===== src/rtl/cordic_rr_sched.sv =====
// Round-robin front end that shares one iterative CORDIC rotation core among NREQ
// requesters: accepts jobs, range-checks the angle, launches the core under a watchdog.
module cordic_rr_sched #(
    parameter int NREQ     = 4,
    parameter int W        = 16,
    parameter int ANG_MAX  = 9000,
    parameter int WAIT_MAX = 32,
    localparam int IDW     = (NREQ > 1) ? $clog2(NREQ) : 1,
    localparam int CW      = $clog2(WAIT_MAX + 1)
) (
    input  logic              clk,
    input  logic              reset,
    input  logic [NREQ-1:0]   req_valid,
    output logic [NREQ-1:0]   req_ready,
    input  logic [NREQ*W-1:0] req_angle,
    input  logic [NREQ*W-1:0] req_xin,
    input  logic [NREQ*W-1:0] req_yin,
    output logic              core_start,
    output logic [W-1:0]      core_angle,
    output logic [W-1:0]      core_xin,
    output logic [W-1:0]      core_yin,
    input  logic              core_done,
    input  logic [W-1:0]      core_xout,
    input  logic [W-1:0]      core_yout,
    output logic              rsp_valid,
    output logic [IDW-1:0]    rsp_id,
    output logic [W-1:0]      rsp_xout,
    output logic [W-1:0]      rsp_yout,
    output logic              rsp_err,
    output logic              busy,
    output logic [2:0]        dbg_state
);

    localparam logic [2:0] S_IDLE  = 3'd0;
    localparam logic [2:0] S_GRANT = 3'd1;
    localparam logic [2:0] S_START = 3'd2;
    localparam logic [2:0] S_WAIT  = 3'd3;
    localparam logic [2:0] S_RESP  = 3'd4;

    // Handshake: a requester raises req_valid with stable operands and holds both until
    // the single-cycle req_ready pulse on its own bit; the job is accepted in that cycle.

    logic [2:0]     state;
    logic [IDW-1:0] gnt;
    logic [IDW-1:0] ptr;
    logic [CW-1:0]  cnt;

    logic [IDW-1:0] rr_win;
    logic [IDW-1:0] rr_idx;
    logic           rr_found;
    logic [W-1:0]   sel_angle;
    logic [W-1:0]   sel_xin;
    logic [W-1:0]   sel_yin;
    int             ang_i;
    logic           ang_bad;

    assign dbg_state = state;

    // Search upward from the requester after the last winner, wrapping around.
    always_comb begin
        rr_win   = '0;
        rr_idx   = '0;
        rr_found = 1'b0;
        for (int k = 0; k < NREQ; k++) begin
            rr_idx = IDW'((int'(ptr) + 1 + k) % NREQ);
            if (!rr_found && req_valid[rr_idx]) begin
                rr_found = 1'b1;
                rr_win   = rr_idx;
            end
        end
    end

    always_comb begin
        sel_angle = '0;
        sel_xin   = '0;
        sel_yin   = '0;
        for (int i = 0; i < NREQ; i++) begin
            if (gnt == IDW'(i)) begin
                sel_angle = req_angle[i*W +: W];
                sel_xin   = req_xin[i*W +: W];
                sel_yin   = req_yin[i*W +: W];
            end
        end
    end

    // Signed range check: both +ANG_MAX and -ANG_MAX are legal.
    always_comb begin
        ang_i   = int'(signed'(sel_angle));
        ang_bad = (ang_i > ANG_MAX) || (ang_i < -ANG_MAX);
    end

    always_ff @(posedge clk or posedge reset) begin
        if (reset) begin
            state      <= S_IDLE;
            gnt        <= '0;
            ptr        <= IDW'(NREQ - 1);
            cnt        <= '0;
            req_ready  <= '0;
            core_start <= 1'b0;
            core_angle <= '0;
            core_xin   <= '0;
            core_yin   <= '0;
            rsp_valid  <= 1'b0;
            rsp_id     <= '0;
            rsp_xout   <= '0;
            rsp_yout   <= '0;
            rsp_err    <= 1'b0;
            busy       <= 1'b0;
        end else begin
            req_ready  <= '0;
            core_start <= 1'b0;
            rsp_valid  <= 1'b0;
            case (state)
                S_IDLE: begin
                    if (|req_valid) begin
                        gnt       <= rr_win;
                        req_ready <= NREQ'(1) << rr_win;
                        state     <= S_GRANT;
                        busy      <= 1'b1;
                    end
                end
                S_GRANT: begin
                    core_angle <= sel_angle;
                    core_xin   <= sel_xin;
                    core_yin   <= sel_yin;
                    ptr        <= gnt;
                    if (ang_bad) begin
                        state     <= S_RESP;
                        rsp_valid <= 1'b1;
                        rsp_err   <= 1'b1;
                        rsp_id    <= gnt;
                        rsp_xout  <= '0;
                        rsp_yout  <= '0;
                    end else begin
                        state      <= S_START;
                        core_start <= 1'b1;
                    end
                end
                S_START: begin
                    cnt   <= '0;
                    state <= S_WAIT;
                end
                S_WAIT: begin
                    cnt <= cnt + 1'b1;
                    // core_done takes priority over a watchdog expiry in the same cycle.
                    if (core_done) begin
                        state     <= S_RESP;
                        rsp_valid <= 1'b1;
                        rsp_err   <= 1'b0;
                        rsp_id    <= gnt;
                        rsp_xout  <= core_xout;
                        rsp_yout  <= core_yout;
                    end else if (cnt == CW'(WAIT_MAX - 1)) begin
                        state     <= S_RESP;
                        rsp_valid <= 1'b1;
                        rsp_err   <= 1'b1;
                        rsp_id    <= gnt;
                        rsp_xout  <= '0;
                        rsp_yout  <= '0;
                    end
                end
                S_RESP: begin
                    state <= S_IDLE;
                    busy  <= 1'b0;
                end
                default: begin
                    state <= S_IDLE;
                    busy  <= 1'b0;
                end
            endcase
        end
    end

endmodule

===== config.mk =====
export PLATFORM = asap7
export DESIGN_NAME = cordic_rr_sched
export DESIGN_NICKNAME = d
export VERILOG_FILES = /design/src/rtl/cordic_rr_sched.sv
export SDC_FILE = /design/constraint.sdc
export NUM_CORES = 1
export LEC_CHECK = 0
export BUFFER_PORTS_ARGS = -buffer_cell BUFx2_ASAP7_75t_R
export CORE_UTILIZATION = 45
export CORNER = TC
export DETAILED_ROUTE_END_ITERATION = 12
export PLACE_DENSITY = 0.79
export SYNTH_ARGS = -nofsm -noshare
export SYNTH_HDL_FRONTEND = slang
export SYNTH_SLANG_ARGS = --single-unit

===== constraint.sdc =====
# times in ps, capacitances in fF
create_clock -name clk -period 420 [get_ports clk]
set_input_delay 21 -clock clk [delete_from_list [all_inputs] [get_ports clk]]
set_output_delay 21 -clock clk [all_outputs]
set_load 1 [all_outputs]

==> results of run 1 <==
[worst register-to-register path, stage by stage (launching register included)]
cell,delay (ps)
DFFASRHQNx1,66
BUFx6f,27
BUFx16f,25
NAND2x1,16
OA211x2,32
NOR2x1,16
OR5x1,47
OR4x1,38
OA211x2,45
NAND2x2,31
BUFx6f,31
AO32x2,28
[how the worst max path moves through the flow]
stage | endpoint | slack, ps | cells after the start
after floorplan | ptr[0]$_DFFE_PP1P_ | 5 | 1
after global placement | rsp_xout[13]$_DFFE_PP0P_ | 2 | 11
after detailed placement | rsp_xout[11]$_DFFE_PP0P_ | -1 | 11
after CTS | rsp_yout[7]$_DFFE_PP0P_ | 2 | 11
after global routing | rsp_yout[7]$_DFFE_PP0P_ | -8 | 11
final | rsp_xout[9]$_DFFE_PP0P_ | 0.3 | 11
[cells by family after synthesis]
| group | count (synthesis) | share of synthesized area, % |
|---|---|---|
| AO/OA/AOI/OAI | 249 | 27.89 |
| AND/OR/NAND/NOR | 202 | 19.10 |
| buffers and inverters | 191 | 11.34 |
| flip-flops | 103 | 41.62 |
| other | 1 | 0.04662 |
[cells in the final DEF, fill, tap and decap left out, drive strengths merged]
cell type and instances:
AND2 79, AND3 10, AND4 1, AO21 123, AO221 1, AO32 33
AOI21 5, AOI22 2, BUF 462, CKINVDC 3, DFFASRHQN 103, INV 141
NAND2 38, NAND3 1, NOR2 24, OA21 11, OA211 57, OA222 5
OAI21 9, OAI22 3, OR2 37, OR3 6, OR4 5, OR5 1
TIEHI 103
[sequential cells by signal, indices dropped and copies added, names as in the netlist]
register    cells
cnt             6
rsp_err         1
ptr             2
gnt             2
rsp_id          2
core_yin       16
req_ready       4
rsp_yout       16
rsp_xout       16
core_xin       16
core_start      1
core_angle     16
busy            1
dbg_state       3
rsp_valid       1
[per-stage QoR]
| step | worst slack [ps] | std cells | hold slack, ps | total power [mW] | instance area, µm² |
|---|---|---|---|---|---|
| 6_report | 0.3413 | 1369 | 1.277 | 1.991 | 134.3 |
| 5_1_grt | -8.190 | 1369 | -0.3190 | 2.068 | 134.3 |
| 4_1_cts | 2.072 | 1353 | 0.1759 | 1.952 | 132.4 |
| 3_5_place_dp | -1.156 | 1247 | 45.05 | 1.729 | 123.0 |
| 3_3_place_gp | 1.628 | 1247 | 44.40 | 1.720 | 123.0 |
| 2_1_floorplan | 4.592 | 848 | 27.62 | 1.465 | 98.28 |
[cell type report]
| class | instances | share of cell area, % |
|---|---|---|
| clock inverter | 6 | 0.9340 |
| inverter | 138 | 4.540 |
| tap | 106 | 2.302 |
| timing repair buffer | 452 | 26.21 |
| clock buffer | 10 | 0.7385 |
| multi-input combinational | 451 | 32.84 |
| tie | 103 | 3.356 |
| sequential | 103 | 29.08 |
[power groups by stage]
stage,registers [mW],logic [mW],clock network [mW]
floorplan,0.510,0.955,0
global placement,0.518,1.20,0
detailed placement,0.520,1.21,0
CTS,0.511,1.28,0.159
global route,0.518,1.38,0.167
finish,0.511,1.32,0.158
[cell usage after synthesis (all sizes together) (2+ instances only)]
library cell and instances:
AND2 79, AND3 10, AO21 123, AO32 33, AOI21 5, AOI22 2
BUF 53, DFFASRHQN 103, INV 138, NAND2 38, NOR2 24, OA21 11
OA211 57, OA222 5, OAI21 9, OAI22 3, OR2 37, OR3 6
OR4 5
[timing repair]
action | CTS | global route
setup buffers | 3 | 6
resized for setup | 13 | 11
hold buffers | 79 | 9
endpoints found under the setup margin | 23 | 35
pin swaps | 1 | 7
endpoints found under the hold margin | 59 | 8
cloned | 8 | 1
[metal layers]
layer,track usage [%],routed length (µm),vias to the layer above
M7,0,0,-
M4,6.512,437,171
M5,4.704,163,0
M1,-,-,3396
M2,24.68,842,4534
M6,0,0,0
M3,23.00,1270,739
==> impl_metrics.ini, run 1 <==
[status]
status = completed

[routing]
via_per_inst = 6.457
drt-initial-drc-count = 201
wirelength_um = 2714
drc_errors = 0
detail_route.first_pass.iterations = 4
wl_per_cell_um = 1.982
ant_nets = 0
vias = 8840

[floorplanning]
rows = 53
initial_core_util_pct = 45.64
die_h_um = 16.44
die_area_um2 = 270.2
die_w_um = 16.44
num_io_pins = 324
core_um2 = 205.5

[cells_and_area]
n_antenna_cell = 0
area_growth_pct = 43.09
multi_input_area_um2 = 44.09
nets = 1489
layout-drive-gt1-share_pct = 54.55
ff_latch_area_um2 = 39.05
fill_cells = 1117
fin_util_pct = 65.31

[synth]
ys_types = 31
synth_area_um2 = 93.82
syn_inst = 746
yosys.area.top_type = DFFASRHQNx1
synth_top_area_share_pct = 41.62
synth-seq-cells = 103
yosysSeqAreaShare_pct = 41.62
synth_top_flop_cell = DFFASRHQNx1
synth_area_leaders = DFFASRHQNx1, AO21x1, AND2x2
ys_warn_count = 1
avgSynthCellArea_um2 = 0.1258
async_reset_ff_share_pct = 100.0

[critical_path]
max_stage_delay_ps = 66
critPathBufInv = 3
cp-startpoint = gnt[1]$_DFFE_PP0P_
ff2ff_path_depth = 11
worstSetupPathType = reg2reg
crit_family = simple AND/OR/NAND/NOR gates
crit_chain = BUFx6f > BUFx16f > NAND2x1 > OA211x2 > NOR2x1 > OR5x1 > OR4x1 > OA211x2 > NAND2x2 > BUFx6f > AO32x2
crit_path_max_fanout = 8
worstPathRequired_ps = 471
slowest_stage = DFFASRHQNx1
critPathArrivalTime_ps = 471
r2r-start = gnt[1]$_DFFE_PP0P_
r2r_end = rsp_xout[9]$_DFFE_PP0P_
critPathCaptureType = flip-flop
r2r_slack_ps = 0.3
start_kind = flip-flop

[grt]
grt_first_pass_wirelength_um = 4098
grt_use_total_pct = 11.91
grt_pass1_vias = 8404
grt.overflow.total = 0
grt_max_degree = 69

[clock_network]
cts-root-buf = BUFx4
clk_pin_slew_ps = 33
h-tree-depth = 3
clk_latency_ps = 68
cts_buffers = 9
cts_tree = built
cts_buffer_depth = 2
clkSinkCount = 103

[timing]
fin_crit_ps = 419.7
slew_headroom_pct = 22.41
report.final.slew_viol_count = 0
setup_viol = 0
clock.fmax_mhz = 2383
fin_worst_skew_ps = 5.103
tightest_slew_ps = 248.3
rsz0062_at_grt = yes
hold_viol = 0
post-route-period-util_pct = 99.92
fin_tns_setup_ps = 0

[pwr]
power_leakage_nw = 100.3
vdd_drop_max_mv = 4.478
power_density_nw_per_um2 = 14830
switchingPower_mw = 0.7738
p_comb_share_pct = 66.4
pwr-share-seq_pct = 25.7
p_clk_share_pct = 7.9
swShare_pct = 38.87
intPower_mw = 1.217

[run]
maxCapViolations = 0

[worst_hold_path]
hold_class = in2async

[place]
io_buffers = 323
dpl.hpwl_um = 2034
place_congestion = 0.5948
No activity file was read; power rests on OpenSTA's default activity.
==> inputs of run 2 (changes only) <==
--- a/config.mk
+++ b/config.mk
@@ -6,10 +6,11 @@
 export NUM_CORES = 1
 export LEC_CHECK = 0
 export BUFFER_PORTS_ARGS = -buffer_cell BUFx2_ASAP7_75t_R
-export CORE_UTILIZATION = 45
+export CORE_UTILIZATION = 50
 export CORNER = TC
 export DETAILED_ROUTE_END_ITERATION = 12
-export PLACE_DENSITY = 0.79
+export PLACE_DENSITY = 0.83
+export REMOVE_ABC_BUFFERS = 1
 export SYNTH_ARGS = -nofsm -noshare
 export SYNTH_HDL_FRONTEND = slang
 export SYNTH_SLANG_ARGS = --single-unit
==> constraint.sdc (replaced) <==
# times in ps, capacitances in fF
create_clock -name clk -period 475 [get_ports clk]
set_input_delay 23.75 -clock clk [delete_from_list [all_inputs] [get_ports clk]]
set_output_delay 23.75 -clock clk [all_outputs]
set_load 1 [all_outputs]
==> impl_metrics.ini, run 2 (synthesized netlist as in run 1, its figures left out) <==
[worst_hold_path]
min-delay-start = core_done
hold_class = in2reg

[floorplanning]
num_io_pins = 324
die_h_um = 15.70
die_w_um = 15.70
core_um2 = 184.4
die_area_um2 = 246.4
initial_core_util_pct = 50.87
rows = 50

[clock_network]
cts-root-buf = BUFx4
cts_setup_buffers = 0
cts_buffer_depth = 2
cts_tree = built
cts_buffers = 9
clk_pin_slew_ps = 30
clk_latency_ps = 66
cts_resized = 0
holdBufCountCts = 76
h-tree-depth = 3
clkSinkCount = 103

[place]
io_buffers = 323
place_inst = 1231
place_area_um2 = 121.6
place_congestion = 0.5709
dpl.hpwl_um = 1976
dp_slack_ps = 30.48

[routing]
detail_route.first_pass.iterations = 4
drc_errors = 0
vias = 8791
drt-initial-drc-count = 208
ant_nets = 0
wl_per_cell_um = 2.000
via_per_inst = 6.650
wirelength_um = 2644

[pwr]
p_comb_share_pct = 64.2
power_leakage_nw = 93.44
power_density_nw_per_um2 = 12750
intPower_mw = 0.9985
p_clk_share_pct = 8.2
vdd_drop_max_mv = 4.248
switchingPower_mw = 0.6432
swShare_pct = 39.18
pwr-share-seq_pct = 27.6

[critical_path]
worstSetupPathType = reg2reg
cp-endpoint = rsp_yout[1]$_DFFE_PP0P_
critPathArrivalTime_ps = 507
max_stage_delay_ps = 70
r2r_slack_ps = 16
start_kind = flip-flop
worstPathRequired_ps = 523
crit_path_max_fanout = 58
cp_common_cell = OA211x2
crit_chain = BUFx10 > NAND2x1 > OA211x2 > AO21x2 > OR5x1 > OR4x1 > OA211x2 > NAND2x2 > AO32x2
critPathBufInv = 1
r2r-start = gnt[1]$_DFFE_PP0P_
cp-startpoint = gnt[1]$_DFFE_PP0P_
r2r_end = rsp_yout[1]$_DFFE_PP0P_
critPathCaptureType = flip-flop
ff2ff_path_depth = 9
slowest_stage = DFFASRHQNx1
critical_path_depth = 9
crit_family = compound AO/OA/AOI/OAI gates

[timing]
hold_viol = 0
tightest_slew_ps = 240.0
report.final.slew_viol_count = 0
clock.fmax_mhz = 2180
fin_crit_ps = 458.8
post-route-period-util_pct = 96.58
setup_viol = 0
slew_headroom_pct = 25.00
rsz0062_at_grt = no
fin_ws_ps = 16.24
fin_worst_skew_ps = 5.216

[grt]
grt_pass1_vias = 8296
grt_first_pass_wirelength_um = 4088
grt_use_total_pct = 12.92
grt.overflow.total = 0
grt_max_degree = 79

[run]
maxCapViolations = 0

[cells_and_area]
layout_common_cells = BUFx2, INVx1, AO21x1, DFFASRHQNx1, TIEHIx1
area_growth_pct = 37.20
instances_no_fill = 1322
finish.instance_area_um2 = 128.7
layout_commonest_cell = BUFx2
nets = 1449
fill_cells = 995
n_antenna_cell = 0
layout-drive-gt1-share_pct = 53.03
fin_util_pct = 69.79

[status]
status = completed
[run 2: cell count changes in the layout (fill, tap and decap cells not counted), sizes merged]
cell and change:
BUF -39, CKINVDC -3, INV +1
[run 2: worst min-delay path by stage]
stage | to | slack, ps | depth (start not counted)
detailed placement | rsp_xout[2]$_DFFE_PP0P_ | 47 | 2
global route | dbg_state[1]$_DFFE_PP0P_ | 3 | 4
floorplan | rsp_xout[0]$_DFFE_PP0P_ | 30 | 1
global placement | rsp_xout[1]$_DFFE_PP0P_ | 47 | 2
finish | dbg_state[1]$_DFFE_PP0P_ | 5 | 4
CTS | dbg_state[1]$_DFFE_PP0P_ | 3 | 4
[run 2: layout make-up]
| cell class | instances | area [µm²] | share of cell area, % |
|---|---|---|---|
| Clock buffer | 11 | 1.196 | 0.9288 |
| Clock inverter | 4 | 0.3645 | 0.2832 |
| Inverter | 138 | 6.094 | 4.734 |
| Multi-Input combinational cell | 451 | 44.09 | 34.25 |
| Sequential cell | 103 | 39.05 | 30.33 |
| Tap cell | 100 | 2.916 | 2.265 |
| Tie cell | 103 | 4.505 | 3.500 |
| Timing Repair Buffer | 412 | 30.52 | 23.71 |
[run 2: power by group through the flow]
stage / Combinational (mW) / Clock [mW] / Sequential (mW)
CTS: 1.05 / 0.136 / 0.452
detailed placement: 1.03 / 0 / 0.461
global route: 1.11 / 0.143 / 0.459
global placement: 1.02 / 0 / 0.458
finish: 1.05 / 0.135 / 0.453
floorplan: 0.746 / 0 / 0.500
[run 2: per-layer routing]
layer	share of wire [%]	global-route usage [%]	wire length [µm]	vias to the layer above
M7	0	0	0	-
M6	0	0	0	0
M5	5.8	4.600	154	2
M4	18	7.456	470	150
M3	45	24.60	1189	824
M2	31	27.08	828	4500
M1	-	-	-	3315
[run 2: metrics by stage]
| stage | hold WS, ps | total power [mW] | TNS (ps) |
|---|---|---|---|
| after floorplan | 30.39 | 1.246 | -31502 |
| after global placement | 47.12 | 1.481 | 0 |
| after detailed placement | 47.44 | 1.492 | 0 |
| after CTS | 2.799 | 1.641 | 0 |
| after global routing | 2.962 | 1.708 | 0 |
| final | 4.794 | 1.642 | 0 |
[run 2: tightest hold or removal path, cell delays in order]
cell and delay (ps):
BUFx2 14, AO21x1 20, NAND2x1 10, AO21x1 21
==> inputs of run 3 (changes only) <==
==> constraint.sdc (replaced) <==
# times in ps, capacitances in fF
create_clock -name clk -period 490 [get_ports clk]
set_input_delay 24.5 -clock clk [delete_from_list [all_inputs] [get_ports clk]]
set_output_delay 24.5 -clock clk [all_outputs]
set_load 1 [all_outputs]
==> impl_metrics.ini, run 3 (synthesized netlist as in run 1, its figures left out) <==
[status]
status = completed

[critical_path]
critPathCaptureType = flip-flop
cp-endpoint = rsp_yout[14]$_DFFE_PP0P_
worstPathRequired_ps = 539
r2r_end = rsp_yout[14]$_DFFE_PP0P_
start_kind = flip-flop
ff2ff_path_depth = 8
slowest_stage = OA211x2
crit_chain = BUFx3 > OA211x2 > OR2x2 > OR4x1 > OR4x1 > OA211x2 > NAND2x2 > AO32x2
critPathArrivalTime_ps = 526
max_stage_delay_ps = 70
worstSetupPathType = reg2reg
cp-startpoint = gnt[0]$_DFFE_PP0P_
r2r_slack_ps = 13
crit_path_max_fanout = 50
r2r-start = gnt[0]$_DFFE_PP0P_

[cells_and_area]
fill_cells = 1003
n_antenna_cell = 0
layout_common_cells = BUFx2, INVx1, AO21x1, DFFASRHQNx1, TIEHIx1
area_growth_pct = 37.90
layout_commonest_cell = BUFx2
nets = 1449
layout-drive-gt1-share_pct = 53.07

[timing]
rsz0062_at_grt = no
fin_crit_ps = 477.2
setup_viol = 0
hold_viol = 0
whs_ps = 3.594
slew_headroom_pct = 29.47
fin_ws_ps = 12.83
post-route-period-util_pct = 97.38
tightest_slew_ps = 225.7
report.final.slew_viol_count = 0
fin_worst_skew_ps = 4.780
clock.fmax_mhz = 2096

[floorplanning]
die_w_um = 15.70
die_h_um = 15.70
num_io_pins = 324
die_area_um2 = 246.4
core_um2 = 184.4
rows = 50
initial_core_util_pct = 50.87

[place]
dpl.hpwl_um = 1957
place_congestion = 0.5712
io_buffers = 323
dp_slack_ps = 27.57

[routing]
wirelength_um = 2656
ant_nets = 0
via_per_inst = 6.583
wl_per_cell_um = 2.008
drc_errors = 0
detail_route.first_pass.iterations = 4
drt-initial-drc-count = 255
vias = 8709

[pwr]
vdd_drop_max_mv = 3.713
p_total_mw = 1.612
power_density_nw_per_um2 = 12460
power_leakage_nw = 94.15

[clock_network]
h-tree-depth = 3
holdBufCountCts = 76
clk_latency_ps = 66
cts-root-buf = BUFx4
cts_resized = 0
cts_buffer_depth = 2
clk_pin_slew_ps = 31
cts_setup_buffers = 0
cts_buffers = 9
clkSinkCount = 103
cts_tree = built

[grt]
grt_use_total_pct = 13.04
grt_pass1_vias = 8259
grt.overflow.total = 0
grt_first_pass_wirelength_um = 4123
grt_max_degree = 76

[worst_hold_path]
hold_class = in2reg

[run]
maxCapViolations = 0
==> run 3: cell count changes in the layout (fill, tap and decap cells not counted), sizes merged <==
| cell | previous run | this run |
|---|---|---|
| INV | 142 | 141 |
| CKINVDC | 0 | 1 |
| BUF | 423 | 424 |
==> run 3: layer usage <==
layer / vias to the layer above / GRT usage [%] / wire, µm
M7: - / 0 / 0
M1: 3316 / - / -
M3: 830 / 24.54 / 1185
M5: 2 / 4.450 / 147
M6: 0 / 0 / 0
M2: 4416 / 27.37 / 809
M4: 145 / 8.049 / 513
==> run 3: worst max-delay path: cells and delay by family (launching register included) <==
family / cells / cell delay, ps
flops: 1 / 69
simple gates: 4 / 151
compound gates: 3 / 162
buf+inv: 1 / 55
==> run 3: cell type report <==
type	instances	area [µm²]	area share [%]
multi-input combinational	451	44.09	34.08
tie	103	4.505	3.482
clock inverter	4	0.6124	0.4733
tap	100	2.916	2.254
sequential	103	39.05	30.18
timing repair buffer	412	30.62	23.66
inverter	138	6.094	4.710
clock buffer	12	1.502	1.161
==> run 3: report_power, final <==
group / internal (mW) / switching [mW]
Clock: 0.0622 / 0.0885
Combinational: 0.530 / 0.493
Sequential: 0.391 / 0.0479
==> run 3: worst min-delay path by stage <==
stage            startpoint                       end  slack [ps]  cells after the start
3_3_place_gp   core_xout[0]   rsp_xout[0]$_DFFE_PP0P_          48                      2
5_1_grt           core_done  dbg_state[1]$_DFFE_PP0P_         0.1                      4
6_report          core_done  dbg_state[1]$_DFFE_PP0P_           4                      4
2_1_floorplan  core_xout[0]   rsp_xout[0]$_DFFE_PP0P_          31                      1
4_1_cts           core_done  dbg_state[1]$_DFFE_PP0P_         0.4                      4
3_5_place_dp   core_xout[1]   rsp_xout[1]$_DFFE_PP0P_          48                      2
==> run 3: stage by stage <==
stage	cell area, µm²	setup TNS (ps)	cells	util, %
3_5_place_dp	121.7	0	1230	65.96
6_report	129.4	0	1323	70.15
4_1_cts	129.3	0	1322	70.11
5_1_grt	129.4	0	1323	70.15
2_1_floorplan	93.68	-30197	795	-
3_3_place_gp	121.7	0	1230	65.96
